## src/rtl/corevx_ptw_pkg.sv

```systemverilog
// Shared types and constants for the corevx Sv32 page-table walker.
package corevx_ptw_pkg;

    localparam int unsigned VPN_W     = 20;
    localparam int unsigned VPN_SEG_W = 10;
    localparam int unsigned PPN_W     = 22;
    localparam int unsigned PTE_W     = 32;
    localparam int unsigned ADDR_W    = 34;
    localparam int unsigned TAG_WIDTH = 8;
    localparam int unsigned RESP_W    = 2;
    localparam int unsigned TMO_CNT_W = 8;

    // Accesstag bit positions, shared with the cache TLB entry layout (PTE[7:0])
    localparam int unsigned ATAG_V = 0;
    localparam int unsigned ATAG_R = 1;
    localparam int unsigned ATAG_W = 2;
    localparam int unsigned ATAG_X = 3;
    localparam int unsigned ATAG_U = 4;
    localparam int unsigned ATAG_G = 5;
    localparam int unsigned ATAG_A = 6;
    localparam int unsigned ATAG_D = 7;

    localparam int unsigned PTE_RSW_LSB  = 8;
    localparam int unsigned PTE_RSW_MSB  = 9;
    localparam int unsigned PTE_PPN0_LSB = 10;
    localparam int unsigned PTE_PPN0_MSB = 19;
    localparam int unsigned PTE_PPN1_LSB = 20;
    localparam int unsigned PTE_PPN1_MSB = 31;

    typedef enum logic [1:0] {
        ST_IDLE  = 2'd0,
        ST_ISSUE = 2'd1,
        ST_WAIT  = 2'd2,
        ST_DONE  = 2'd3
    } ptw_state_e;

    typedef enum logic [RESP_W-1:0] {
        AVL_RESP_OKAY     = 2'b00,
        AVL_RESP_RESERVED = 2'b01,
        AVL_RESP_SLVERR   = 2'b10,
        AVL_RESP_DECERR   = 2'b11
    } avl_resp_e;

    typedef struct packed {
        logic                 pagefault;
        logic                 accessfault;
        logic [PPN_W-1:0]     ppn;
        logic [TAG_WIDTH-1:0] access_bits;
    } ptw_result_t;

    function automatic logic [ADDR_W-1:0] pte_addr(input logic [PPN_W-1:0]     table_ppn,
                                                   input logic [VPN_SEG_W-1:0] vpn_seg);
        return {table_ppn, vpn_seg, 2'b00};
    endfunction

endpackage

```

## src/rtl/corevx_ptw_pte_decode.sv

```systemverilog
// Combinational Sv32 PTE classifier used by the walker at each level.
module corevx_ptw_pte_decode
    import corevx_ptw_pkg::*;
(
    input  logic [PTE_W-1:0] pte,
    input  logic             level,
    output logic             is_leaf,
    output logic             is_invalid,
    output logic             misaligned,
    output logic [PPN_W-1:0] next_ppn
);

    logic unused_pte_bits;

    assign is_invalid = !pte[ATAG_V] || (pte[ATAG_W] && !pte[ATAG_R]);
    assign is_leaf    = pte[ATAG_R] || pte[ATAG_X];
    // A megapage leaf must have PPN0 clear so the 4 MiB region is naturally aligned
    assign misaligned = level && (pte[PTE_PPN0_MSB:PTE_PPN0_LSB] != '0);
    assign next_ppn   = pte[PTE_PPN1_MSB:PTE_PPN0_LSB];

    // U/G/A/D and RSW only pass through to the downstream permission check
    assign unused_pte_bits = ^{pte[ATAG_U], pte[ATAG_G], pte[ATAG_A], pte[ATAG_D],
                               pte[PTE_RSW_MSB:PTE_RSW_LSB]};

endmodule

```

## src/rtl/corevx_ptw.sv

```systemverilog
// Sv32 hardware page-table walker: up to two PTE reads over Avalon-MM, returns leaf PPN + accesstag.
// Optional read timeout enabled by defining COREVX_PTW_TIMEOUT_EN.
module corevx_ptw
    import corevx_ptw_pkg::*;
#(
    parameter int unsigned TIMEOUT_CYCLES = 255
)
(
    input  logic                 clk,
    input  logic                 rst,
    input  logic                 resolve_request,
    output logic                 resolve_ack,
    input  logic [VPN_W-1:0]     resolve_virtual_address,
    input  logic [PPN_W-1:0]     satp_ppn,
    output logic                 resolve_done,
    output logic                 resolve_pagefault,
    output logic                 resolve_accessfault,
    output logic [PPN_W-1:0]     resolve_physical_address,
    output logic [TAG_WIDTH-1:0] resolve_access_bits,
    output logic [ADDR_W-1:0]    avl_address,
    output logic                 avl_read,
    input  logic                 avl_waitrequest,
    input  logic                 avl_readdatavalid,
    input  logic [PTE_W-1:0]     avl_readdata,
    input  logic [RESP_W-1:0]    avl_response
);

    ptw_state_e           state_q, state_d;
    logic [VPN_W-1:0]     vpn_q, vpn_d;
    logic [PPN_W-1:0]     table_ppn_q, table_ppn_d;
    logic                 level_q, level_d;
    ptw_result_t          result_q, result_d;
    logic                 done_q, done_d;
    logic                 ack_q, ack_d;
    logic                 read_q, read_d;
    logic [ADDR_W-1:0]    addr_q, addr_d;
`ifdef COREVX_PTW_TIMEOUT_EN
    logic [TMO_CNT_W-1:0] tmo_cnt_q, tmo_cnt_d;
`else
    logic                 unused_timeout_cycles;
    assign unused_timeout_cycles = ^TMO_CNT_W'(TIMEOUT_CYCLES);
`endif

    logic                 pte_is_leaf;
    logic                 pte_is_invalid;
    logic                 pte_misaligned;
    logic [PPN_W-1:0]     pte_next_ppn;
    logic [VPN_SEG_W-1:0] vpn_seg_d;

    corevx_ptw_pte_decode u_pte_decode (
        .pte        (avl_readdata),
        .level      (level_q),
        .is_leaf    (pte_is_leaf),
        .is_invalid (pte_is_invalid),
        .misaligned (pte_misaligned),
        .next_ppn   (pte_next_ppn)
    );

    // Next-state and registered-output logic
    always_comb begin
        state_d     = state_q;
        vpn_d       = vpn_q;
        table_ppn_d = table_ppn_q;
        level_d     = level_q;
        result_d    = '0;
        ack_d       = 1'b0;
`ifdef COREVX_PTW_TIMEOUT_EN
        tmo_cnt_d   = tmo_cnt_q;
`endif

        case (state_q)
            ST_IDLE: begin
                if (resolve_request) begin
                    ack_d       = 1'b1;
                    vpn_d       = resolve_virtual_address;
                    table_ppn_d = satp_ppn;
                    level_d     = 1'b1;
                    state_d     = ST_ISSUE;
                end
            end
            ST_ISSUE: begin
                if (!avl_waitrequest) begin
                    state_d = ST_WAIT;
`ifdef COREVX_PTW_TIMEOUT_EN
                    tmo_cnt_d = '0;
`endif
                end
            end
            ST_WAIT: begin
                if (avl_readdatavalid) begin
                    state_d = ST_DONE;
                    if (avl_resp_e'(avl_response) != AVL_RESP_OKAY) begin
                        result_d.accessfault = 1'b1;
                    end else if (pte_is_invalid) begin
                        result_d.pagefault   = 1'b1;
                        result_d.access_bits = avl_readdata[TAG_WIDTH-1:0];
                    end else if (pte_is_leaf) begin
                        result_d.access_bits = avl_readdata[TAG_WIDTH-1:0];
                        if (pte_misaligned) begin
                            result_d.pagefault = 1'b1;
                        end else if (level_q) begin
                            result_d.ppn = {avl_readdata[PTE_PPN1_MSB:PTE_PPN1_LSB],
                                            vpn_q[VPN_SEG_W-1:0]};
                        end else begin
                            result_d.ppn = pte_next_ppn;
                        end
                    end else if (level_q) begin
                        table_ppn_d = pte_next_ppn;
                        level_d     = 1'b0;
                        state_d     = ST_ISSUE;
                    end else begin
                        result_d.pagefault   = 1'b1;
                        result_d.access_bits = avl_readdata[TAG_WIDTH-1:0];
                    end
                end
`ifdef COREVX_PTW_TIMEOUT_EN
                else if (tmo_cnt_q == TMO_CNT_W'(TIMEOUT_CYCLES - 1)) begin
                    state_d              = ST_DONE;
                    result_d.accessfault = 1'b1;
                end else begin
                    tmo_cnt_d = tmo_cnt_q + TMO_CNT_W'(1);
                end
`endif
            end
            ST_DONE: begin
                state_d = ST_IDLE;
            end
            default: begin
                state_d = ST_IDLE;
            end
        endcase

        // Bus outputs track the state being entered so they are flop-driven yet aligned with it
        vpn_seg_d = level_d ? vpn_d[VPN_W-1:VPN_SEG_W] : vpn_d[VPN_SEG_W-1:0];
        done_d    = (state_d == ST_DONE);
        read_d    = (state_d == ST_ISSUE);
        addr_d    = read_d ? pte_addr(table_ppn_d, vpn_seg_d) : addr_q;
    end

    always_ff @(posedge clk) begin
        if (rst) begin
            state_q     <= ST_IDLE;
            vpn_q       <= '0;
            table_ppn_q <= '0;
            level_q     <= 1'b0;
            result_q    <= '0;
            done_q      <= 1'b0;
            ack_q       <= 1'b0;
            read_q      <= 1'b0;
            addr_q      <= '0;
`ifdef COREVX_PTW_TIMEOUT_EN
            tmo_cnt_q   <= '0;
`endif
        end else begin
            state_q     <= state_d;
            vpn_q       <= vpn_d;
            table_ppn_q <= table_ppn_d;
            level_q     <= level_d;
            result_q    <= result_d;
            done_q      <= done_d;
            ack_q       <= ack_d;
            read_q      <= read_d;
            addr_q      <= addr_d;
`ifdef COREVX_PTW_TIMEOUT_EN
            tmo_cnt_q   <= tmo_cnt_d;
`endif
        end
    end

    assign resolve_ack              = ack_q;
    assign resolve_done             = done_q;
    assign resolve_pagefault        = result_q.pagefault;
    assign resolve_accessfault      = result_q.accessfault;
    assign resolve_physical_address = result_q.ppn;
    assign resolve_access_bits      = result_q.access_bits;
    assign avl_read                 = read_q;
    assign avl_address              = addr_q;

endmodule

```

## config.mk

```make
export PLATFORM = ihp-sg13g2
export DESIGN_NAME = corevx_ptw
export DESIGN_NICKNAME = d
export VERILOG_FILES = /design/src/rtl/corevx_ptw_pkg.sv /design/src/rtl/corevx_ptw_pte_decode.sv /design/src/rtl/corevx_ptw.sv
export SDC_FILE = /design/constraint.sdc
export NUM_CORES = 1
export LEC_CHECK = 0
export BUFFER_PORTS_ARGS = -buffer_cell sg13g2_buf_2
export CORE_ASPECT_RATIO = 1.2
export CORE_MARGIN = 30
export CORE_UTILIZATION = 38
export CTS_CLUSTER_DIAMETER = 120
export DETAILED_ROUTE_END_ITERATION = 7
export MAX_ROUTING_LAYER = Metal4
export PLACE_DENSITY = 0.63
export RECOVER_POWER = 100
export SLEW_MARGIN = 10
export SYNTH_ARGS = -nofsm -noshare
export SYNTH_HDL_FRONTEND = slang
export SYNTH_SLANG_ARGS = --single-unit
export TNS_END_PERCENT = 1
```

## constraint.sdc

```tcl
create_clock -name clk -period 1.28 [get_ports clk]
set_clock_uncertainty 0.1 [all_clocks]
set_input_delay 0.256 -clock clk [delete_from_list [all_inputs] [get_ports clk]]
set_output_delay 0.256 -clock clk [all_outputs]
set_load 0.02 [all_outputs]
```

# Word level (Yosys, flattened, before mapping)
# Index checks and enable logic that the tools add are counted.
# classes
n_eq_ne	5
mux	34
n_bitwise	4
reduce_logical	13
# ops
cell	n
22-bit 2-to-1 mux	6
22-bit one-hot mux with 2 select lines	1
20-bit 2-to-1 mux	2
8-bit 2-to-1 mux	3
10-bit 2-to-1 mux	2
2-bit 2-to-1 mux	7
1-bit 2-to-1 mux	11
10-bit nonzero test	1
2-bit one-hot mux with 4 select lines	1
7-bit OR reduction	1
2-bit equality test, second input constant	3
2-bit by 1-bit equality test with 1-bit output, second input constant	2
1-bit inverter	4
4-bit OR reduction	1
3-bit OR reduction	1
1-bit logical AND	2
1-bit zero test	2
2-bit zero test	1
1-bit logical OR	2
1-bit one-hot mux with 2 select lines	1
2-bit nonzero test	1
2-bit OR reduction	1
# totals
regBits	112
inputBits	81
out_inout_bits	69
word_cells	68

# Longest topological paths before layout
# Gate-level depths: netlist (run 1).
# logic_depth
depth_word	8
ltp_mapped	9

# Cells and area by module
# Synthesis (run 1) repeated with hierarchy kept, for this count alone.
# hier_totals
hier_cells	504
area_unflattened_um2	9223.5
# by_module_without_submodules
module	instances	cells_per_inst	area_each_um2	seq_area_each_um2
corevx_ptw	1	474	8971.3	5486.7
corevx_ptw_pte_decode	1	30	252.2	0.0

# Worst setup path before layout (run 1)
# OpenSTA, ideal clock, no wires.
# synth_timing
kind	input port to flip-flop
from	input resolve_request
to	register addr_q[11] (netlist: avl_address[11])
setup_time_ps	126
arrival_time_ps	1095
required_time_ps	1054
path_slack_ps	-41
cell_stages	9
path_cell_list	nor2b_1 nor2b_1 buf_4 buf_8 buf_2 nor3_1 o21ai_1 nand3_1 a21oi_1
# synth_via
elab_chain_len	3
# synth_lines
element	line	text
from (decl)	corevx_ptw.sv:11	input logic resolve_request,
2-bit 2-to-1 mux (tied with other cells)	corevx_ptw.sv:73	if (resolve_request) begin
2-bit one-hot mux with 4 select lines (tied with other cells)	corevx_ptw.sv:71	case (state_q)
2-bit by 1-bit equality test with 1-bit output / 10-bit 2-to-1 mux (equally long branches)	corevx_ptw.sv:136, corevx_ptw.sv:134	
to (signal assigned)	corevx_ptw.sv:163	addr_q <= addr_d;
to (decl)	corevx_ptw.sv:36	logic [ADDR_W-1:0] addr_q, addr_d;
# Several ways; a longest one is shown, not always the timed one.
# A chain may end at the register's enable or synchronous reset.

# Final worst setup path (run 1)
# layout_timing
from	register state_q[1]
to	register addr_q[25] (netlist: avl_address[25])
# layout_via
elab_chain_len	3
# layout_lines
element	line	text
from (decl)	corevx_ptw.sv:28	ptw_state_e state_q, state_d;
from (signal assigned)	corevx_ptw.sv:155	state_q <= state_d;
2-bit equality test (tied with other cells)	corevx_ptw.sv:71	
2-bit one-hot mux with 4 select lines	corevx_ptw.sv:71	
2-bit by 1-bit equality test with 1-bit output	corevx_ptw.sv:136	read_d = (state_d == ST_ISSUE);
# Several ways; a longest one is shown, not always the timed one.

==> results of run 1 <==
what timing repair did:
item | CTS | global route
pin swaps | 4 | 12
setup buffers | 4 | 1
hold endpoints to repair | 14 | 1
gates resized for setup | 14 | 14
hold buffers | 14 | 1
endpoints found under the setup margin | 73 | 80
where the power goes:
group / switching, W / total, W / internal [W]
combinational: 0.000521 / 0.000995 / 0.000473
sequential: 0.0000608 / 0.00506 / 0.00500
clock: 0.000960 / 0.00283 / 0.00187
logic make-up after synthesis:
group | Yosys count
flops | 112
buf+inv | 38
other cells | 2
simple gates | 203
compound gates | 114
mux | 13
placed cells by master (no fill, tap or decap), drive strengths merged:
cell         instances
a21o                 2
a21oi               56
a221oi              21
a22oi                2
and2                65
and3                 1
and4                 1
buf                283
dfrbpq             112
dlygate4sd3         15
inv                  4
mux2                13
nand2               36
nand2b               2
nand3               14
nand3b               1
nor2                51
nor2b                7
nor3                11
nor4                 3
o21ai               33
or2                 11
tiehi              112
tielo                2
how the worst min path moves through the flow:
stage / depth (start not counted) / from / endpoint
2_1_floorplan: 2 / vpn_q[10] / vpn_q[10]
3_3_place_gp: 2 / vpn_q[19] / vpn_q[19]
3_5_place_dp: 2 / avl_address[2] / avl_address[2]
4_1_cts: 2 / avl_readdata[24] / resolve_physical_address[14]
5_1_grt: 2 / avl_readdata[31] / resolve_physical_address[21]
6_report: 2 / avl_readdata[31] / resolve_physical_address[21]
registers in the layout, indices dropped and copies added, names as in the netlist, 2 cells and up:
register / count
table_ppn_q: 22
resolve_physical_address: 22
resolve_access_bits: 8
avl_address: 32
vpn_q: 20
state_q: 2
worst max-delay path, delay by kind of cell, from the launching register on:
kind                   cells  cell delay, ns
buffers and inverters      1            0.10
DFF                        1            0.19
AOI/OAI and AO/OA          2            0.32
and+or+nand+nor            4            0.49
metal layers:
layer | share of wire | wire length [µm] | global-route usage
Metal2 | 0.54 | 11950 | 0.1633
Metal3 | 0.44 | 9885 | 0.1049
Metal4 | 0.021 | 475 | 0.0005818
Metal5 | 0 | 0 | -
cell type report:
class | instances | share of cell area
sequential | 112 | 0.4237
tie | 114 | 0.06387
clock buffer | 17 | 0.05784
inverter | 4 | 0.001821
multi-input combinational | 330 | 0.2450
timing repair buffer | 281 | 0.2078
cell usage after synthesis, drive strengths merged:
cell / count / area (µm²)
a21o: 2 / 25.40
a21oi: 56 / 508.0
a221oi: 21 / 304.8
a22oi: 2 / 21.70
and2: 65 / 589.7
and3: 1 / 12.70
and4: 1 / 14.52
buf: 34 / 308.4
dfrbpq: 112 / 5487
inv: 4 / 23.59
mux2: 13 / 235.9
nand2: 36 / 261.3
nand2b: 2 / 18.14
nand3: 14 / 127.0
nand3b: 1 / 12.70
nor2: 51 / 373.8
nor2b: 7 / 70.76
nor3: 11 / 107.0
nor4: 3 / 32.66
o21ai: 33 / 299.4
or2: 11 / 99.79
tiehi: 1 / 7.258
tielo: 1 / 7.258
per-stage QoR:
stage | setup TNS [ns] | instances
final | -0.5378 | 858
after global routing | -4.840 | 858
after CTS | -1.235 | 856
after detailed placement | -16.15 | 821
after global placement | -13.85 | 820
after floorplan | -0.1289 | 594
==> results.py, run 1 <==
metrics = {
    "outcome": {
        "status": "finished with violations",
        "violations": "max-fanout violations, negative setup slack",
    },
    "drt": {
        "via_per_inst": 5.120,
        "drt_iter0_markers": 182,
        "routed_wl_mm": 22.31,
        "first_pass_iters": 6,
        "wire_per_inst_um": 26.00,
        "num_vias": 4393,
        "drc": 0,
        "antenna_left": 0,
    },
    "clock_network": {
        "cts.sinks": 112,
        "cts_buffers": 17,
        "cts.path.max_buffers": 2,
        "cts_tree": "built",
        "cts-root-buf": "buf_8",
        "clk_pin_slew_ns": 0.03,
        "cts_max_level": 4,
        "clock_latency_ns": 0.30,
    },
    "cells_and_area": {
        "drive_gt1_frac": 0.1783,
        "antenna_cells": 0,
        "fillers": 1302,
        "nets": 941,
        "seqCellArea_mm2": 0.005489,
        "multi_input_area_mm2": 0.003173,
        "syn_to_final_growth_pct": 44.77,
        "final_util": 0.5576,
        "final_area_mm2": 0.01295,
    },
    "floorplanning": {
        "dieArea_mm2": 0.04564,
        "core_mm2": 0.02323,
        "die_h_um": 228.1,
        "die_x_um": 200.1,
        "rows": 44,
        "start_util": 0.3852,
        "nWellTaps": 0,
        "num_io_pins": 150,
    },
    "sta": {
        "hold_viol_final": 0,
        "setup_violations": 29,
        "relSlewSlack": 0.9130,
        "worstMarginPinSlew_ns": 0.2181,
        "drv_fanout": 1,
        "slew_violations": 0,
        "whs_ns": 0.02091,
        "rsz0062_at_grt": "yes",
        "fin_crit_sh": 1.034,
        "fin_ws_ns": -0.04334,
        "period_needed_ns": 1.323,
        "maxClockFrequency_mhz": 755.7,
    },
    "critical_path": {
        "cp-end-kind": "flop",
        "worst_path_max_delay_cell": "a221oi_1",
        "cp-start-kind": "flop",
        "rr_worst_depth": 7,
        "path_common_cell": "nor2b_2",
        "rr_startpoint": "state_q[1]",
        "startpoint": "state_q[1]",
        "path_cells": "nor2b_2, and4_1, nor2b_2, nor2_2, buf_4, a221oi_1, a21oi_1",
        "setup.worst_path.end": "avl_address[25]",
        "crit_fanout": 6,
        "crit_arrival_ns": 1.40,
        "criticalPathCategory": "reg -> reg",
        "crit_path_max_incr_delay_ns": 0.21,
        "r2r_setup_slack_ns": -0.04,
        "cp.required_ns": 1.35,
        "r2r_end": "avl_address[25]",
    },
    "synthesis": {
        "synth_comb_area_leader": "simple AND/OR/NAND/NOR gates",
        "synth_compound_area_frac": 0.1296,
        "syn_area_mm2": 0.008949,
        "yosys_warnings": 1,
        "synth_cells": 482,
        "syn_avg_cell_area_um2": 18.57,
        "synthMuxAreaShare": 0.02636,
        "synth_cell_types": 30,
        "synth_seq_cells": 112,
        "synth-xor-area-share": 0,
        "synth_simple_gate_area_share": 0.1922,
        "yosysSeqAreaShare": 0.6131,
    },
    "place": {
        "pre_cts_ws_ns": -0.3358,
        "dp_hpwl_mm": 18.48,
        "postPlaceCellArea_mm2": 0.01193,
        "io_buffers": 145,
        "place.gp.congestion": 0.7074,
    },
    "global_routing": {
        "grt_pass1_wl_mm": 33.29,
        "grt_usage": 0.09086,
        "antenna_found_initial": 0,
        "grt_pass1_vias": 4735,
        "grt_max_degree": 17,
        "grt_overflow": 0,
    },
    "power_and_ir_drop": {
        "p_leak_nw": 720.4,
        "ir_worst_vdd_uv": 5138,
        "p_per_area_mw_per_mm2": 686.2,
        "finalPower_w": 0.008890,
    },
    "hold_path": {
        "worstHoldPathType": "in -> reg",
    },
    "flow_run": {
        "drv_cap": 0,
    },
}
No activity file was read; power rests on OpenSTA's default activity.
==> inputs of run 2 (changes only) <==
--- a/config.mk
+++ b/config.mk
@@ -7,3 +7,2 @@
 export LEC_CHECK = 0
-export BUFFER_PORTS_ARGS = -buffer_cell sg13g2_buf_2
 export CORE_ASPECT_RATIO = 1.2
@@ -13,4 +12,5 @@
 export DETAILED_ROUTE_END_ITERATION = 7
+export DONT_BUFFER_PORTS = 1
 export MAX_ROUTING_LAYER = Metal4
-export PLACE_DENSITY = 0.63
+export PLACE_DENSITY = 0.55
 export RECOVER_POWER = 100
==> constraint.sdc (replaced) <==
create_clock -name clk -period 1.28 [get_ports clk]
set_clock_uncertainty 0.1 [all_clocks]
set_input_delay 0.32 -clock clk [delete_from_list [all_inputs] [get_ports clk]]
set_output_delay 0.32 -clock clk [all_outputs]
set_load 0.02 [all_outputs]
==> run 2 against run 1 <==
Compared with the run above:
- the run ends with negative hold slack, max-fanout violations, negative setup slack unresolved
- largest cell class unchanged
- sequential cell count did not move
- clock power barely moved
- via count shrank 15%
- cell count fell by 20%
- sequential share of layout area rose by 4.6 points
- sequential power grew 2%
- fmax is 1.5% higher
- setup slack better by 0.019 ns
- cell area shrank 9.7%
- non-clock buffer count is 171 lower
- critical path depth stayed put
- die area unchanged
==> results.py, run 2 (synthesis gave the netlist of run 1 again) <==
metrics = {
    "drt": {
        "drt-metal2-wl_mm": 11.38,
        "num_vias": 3752,
        "via_per_inst": 5.461,
        "metal3_length_mm": 9.840,
        "routed_wl_mm": 21.54,
        "first_pass_iters": 5,
        "metal4_wirelength_um": 316,
        "antenna_left": 0,
        "wire_per_inst_um": 31.35,
        "drt_iter0_markers": 183,
        "drc": 0,
    },
    "flow_run": {
        "drv_cap": 0,
    },
    "floorplanning": {
        "dieArea_mm2": 0.04564,
        "start_util": 0.3852,
        "num_io_pins": 150,
        "die_x_um": 200.1,
        "die_h_um": 228.1,
        "nWellTaps": 0,
        "rows": 44,
        "core_mm2": 0.02323,
    },
    "global_routing": {
        "antenna_found_initial": 0,
        "grt_usage": 0.08843,
        "grt_overflow": 0,
        "grt_pass1_vias": 4050,
        "grt_max_degree": 32,
        "grt_pass1_wl_mm": 31.38,
    },
    "critical_path": {
        "criticalPathCategory": "reg -> reg",
        "crit_arrival_ns": 1.38,
        "rr_worst_depth": 7,
        "r2r_end": "avl_address[15]",
        "cp-end-kind": "flop",
        "rr_startpoint": "state_q[1]",
        "cp.required_ns": 1.36,
        "cp-start-kind": "flop",
        "r2r_setup_slack_ns": -0.02,
        "crit_fanout": 7,
    },
    "power_and_ir_drop": {
        "switching_share": 0.1693,
        "p_per_area_mw_per_mm2": 747.1,
        "p_leak_nw": 794.9,
        "internal_power_w": 0.007255,
        "clkPwrFrac": 0.325,
        "power.switching_w": 0.001478,
        "seq_power_share": 0.590,
        "finalPower_w": 0.008735,
        "combPwrFrac": 0.085,
        "ir_worst_vdd_uv": 9319,
    },
    "cells_and_area": {
        "drive_gt1_frac": 0.1033,
        "final_area_mm2": 0.01169,
        "syn_to_final_growth_pct": 30.66,
        "fillers": 1312,
        "largest_reg_flops": 32,
        "nets": 770,
        "mostFrequentLayoutCells": "tiehi (112), dfrbpq_1 (111), and2_1 (64), a21oi_1 (53)",
        "final_cells": 687,
        "antenna_cells": 0,
        "final_util": 0.5033,
        "final_common_cell": "tiehi",
    },
    "place": {
        "io_buffers": 0,
        "dp.cells": 643,
        "place.gp.congestion": 0.7046,
        "dp_hpwl_mm": 17.25,
        "postPlaceCellArea_mm2": 0.01046,
    },
    "hold_path": {
        "worstHoldPathType": "in -> reg",
        "whs_path_depth": 1,
        "whs_endpoint": "table_ppn_q[14]",
        "min_from": "rst",
    },
    "sta": {
        "relSlewSlack": 0.9092,
        "worstMarginPinSlew_ns": 0.2277,
        "fin_ws_ns": -0.02420,
        "maxClockFrequency_mhz": 766.8,
        "rsz0062_at_grt": "yes",
        "setup_violations": 8,
        "drv_fanout": 1,
        "tns_ns": -0.04964,
        "period_needed_ns": 1.304,
        "hold_viol_final": 25,
        "fin_crit_sh": 1.019,
        "slew_violations": 0,
        "whs_ns": -0.01327,
    },
    "clock_network": {
        "cts_buffers": 17,
        "cts_tree": "built",
        "cts_max_level": 4,
        "clk_pin_slew_ns": 0.03,
        "cts.sinks": 112,
        "cts.path.max_buffers": 2,
        "clock_latency_ns": 0.30,
        "cts-root-buf": "buf_8",
    },
    "outcome": {
        "violations": "negative hold slack, max-fanout violations, negative setup slack",
        "status": "finished with violations",
    },
}
run 2: critical path, stage by stage, from the launching register on:
cell and delay [ns]:
dfrbpq_2 0.18, nor2b_2 0.11, and4_1 0.15, nor2b_2 0.13, nor2_2 0.09, buf_8 0.10, a221oi_1 0.21, a21oi_1 0.11
run 2: metrics by stage:
step | hold WS (ns) | setup WS [ns]
after floorplan | 0.1761 | -0.07707
after global placement | 0.1880 | -0.1747
after detailed placement | 0.1892 | -0.1985
after CTS | 0.007965 | -0.05231
after global routing | 0.01167 | -0.1142
final | -0.01327 | -0.02420
run 2: worst max path at each step:
stage                      startpoint                      endpoint  cells after the start
detailed placement  avl_readdatavalid               avl_address[15]                      7
floorplan           avl_readdatavalid               avl_address[23]                      7
CTS                        state_q[1]               avl_address[15]                      7
finish                     state_q[1]               avl_address[15]                      7
global placement     avl_readdata[14]  resolve_physical_address[13]                      7
global route               state_q[1]                avl_address[8]                      9
run 2: layer usage:
layer	vias up	share of wire	GRT usage
Metal5	-	0	-
Metal4	0	0.015	0.0008728
Metal3	44	0.46	0.1016
Metal2	1671	0.53	0.1592
Metal1	2037	-	-
run 2: cell type report:
class                           count  area (µm²)  area share
Clock buffer                       17       749.3     0.06409
Inverter                            4       23.59    0.002017
Multi-Input combinational cell    330        3163      0.2705
Sequential cell                   112        5489      0.4694
Tie cell                          114       827.4     0.07076
Timing Repair Buffer              110        1441      0.1232
run 2: repair_timing:
item / CTS / global route
resized for setup: 8 / 6
cloned: 0 / 0
pin swaps: 5 / 12
endpoints found under the setup margin: 73 / 75
setup buffers: 2 / 0
hold buffers: 24 / 0
hold endpoints to repair: 25 / 0
run 2: power groups by stage:
stage / logic (W) / registers (W) / clock network, W
floorplan: 0.000438 / 0.00516 / 0
global placement: 0.000659 / 0.00520 / 0
detailed placement: 0.000669 / 0.00520 / 0
CTS: 0.000743 / 0.00516 / 0.00290
global route: 0.000830 / 0.00517 / 0.00302
finish: 0.000745 / 0.00515 / 0.00284
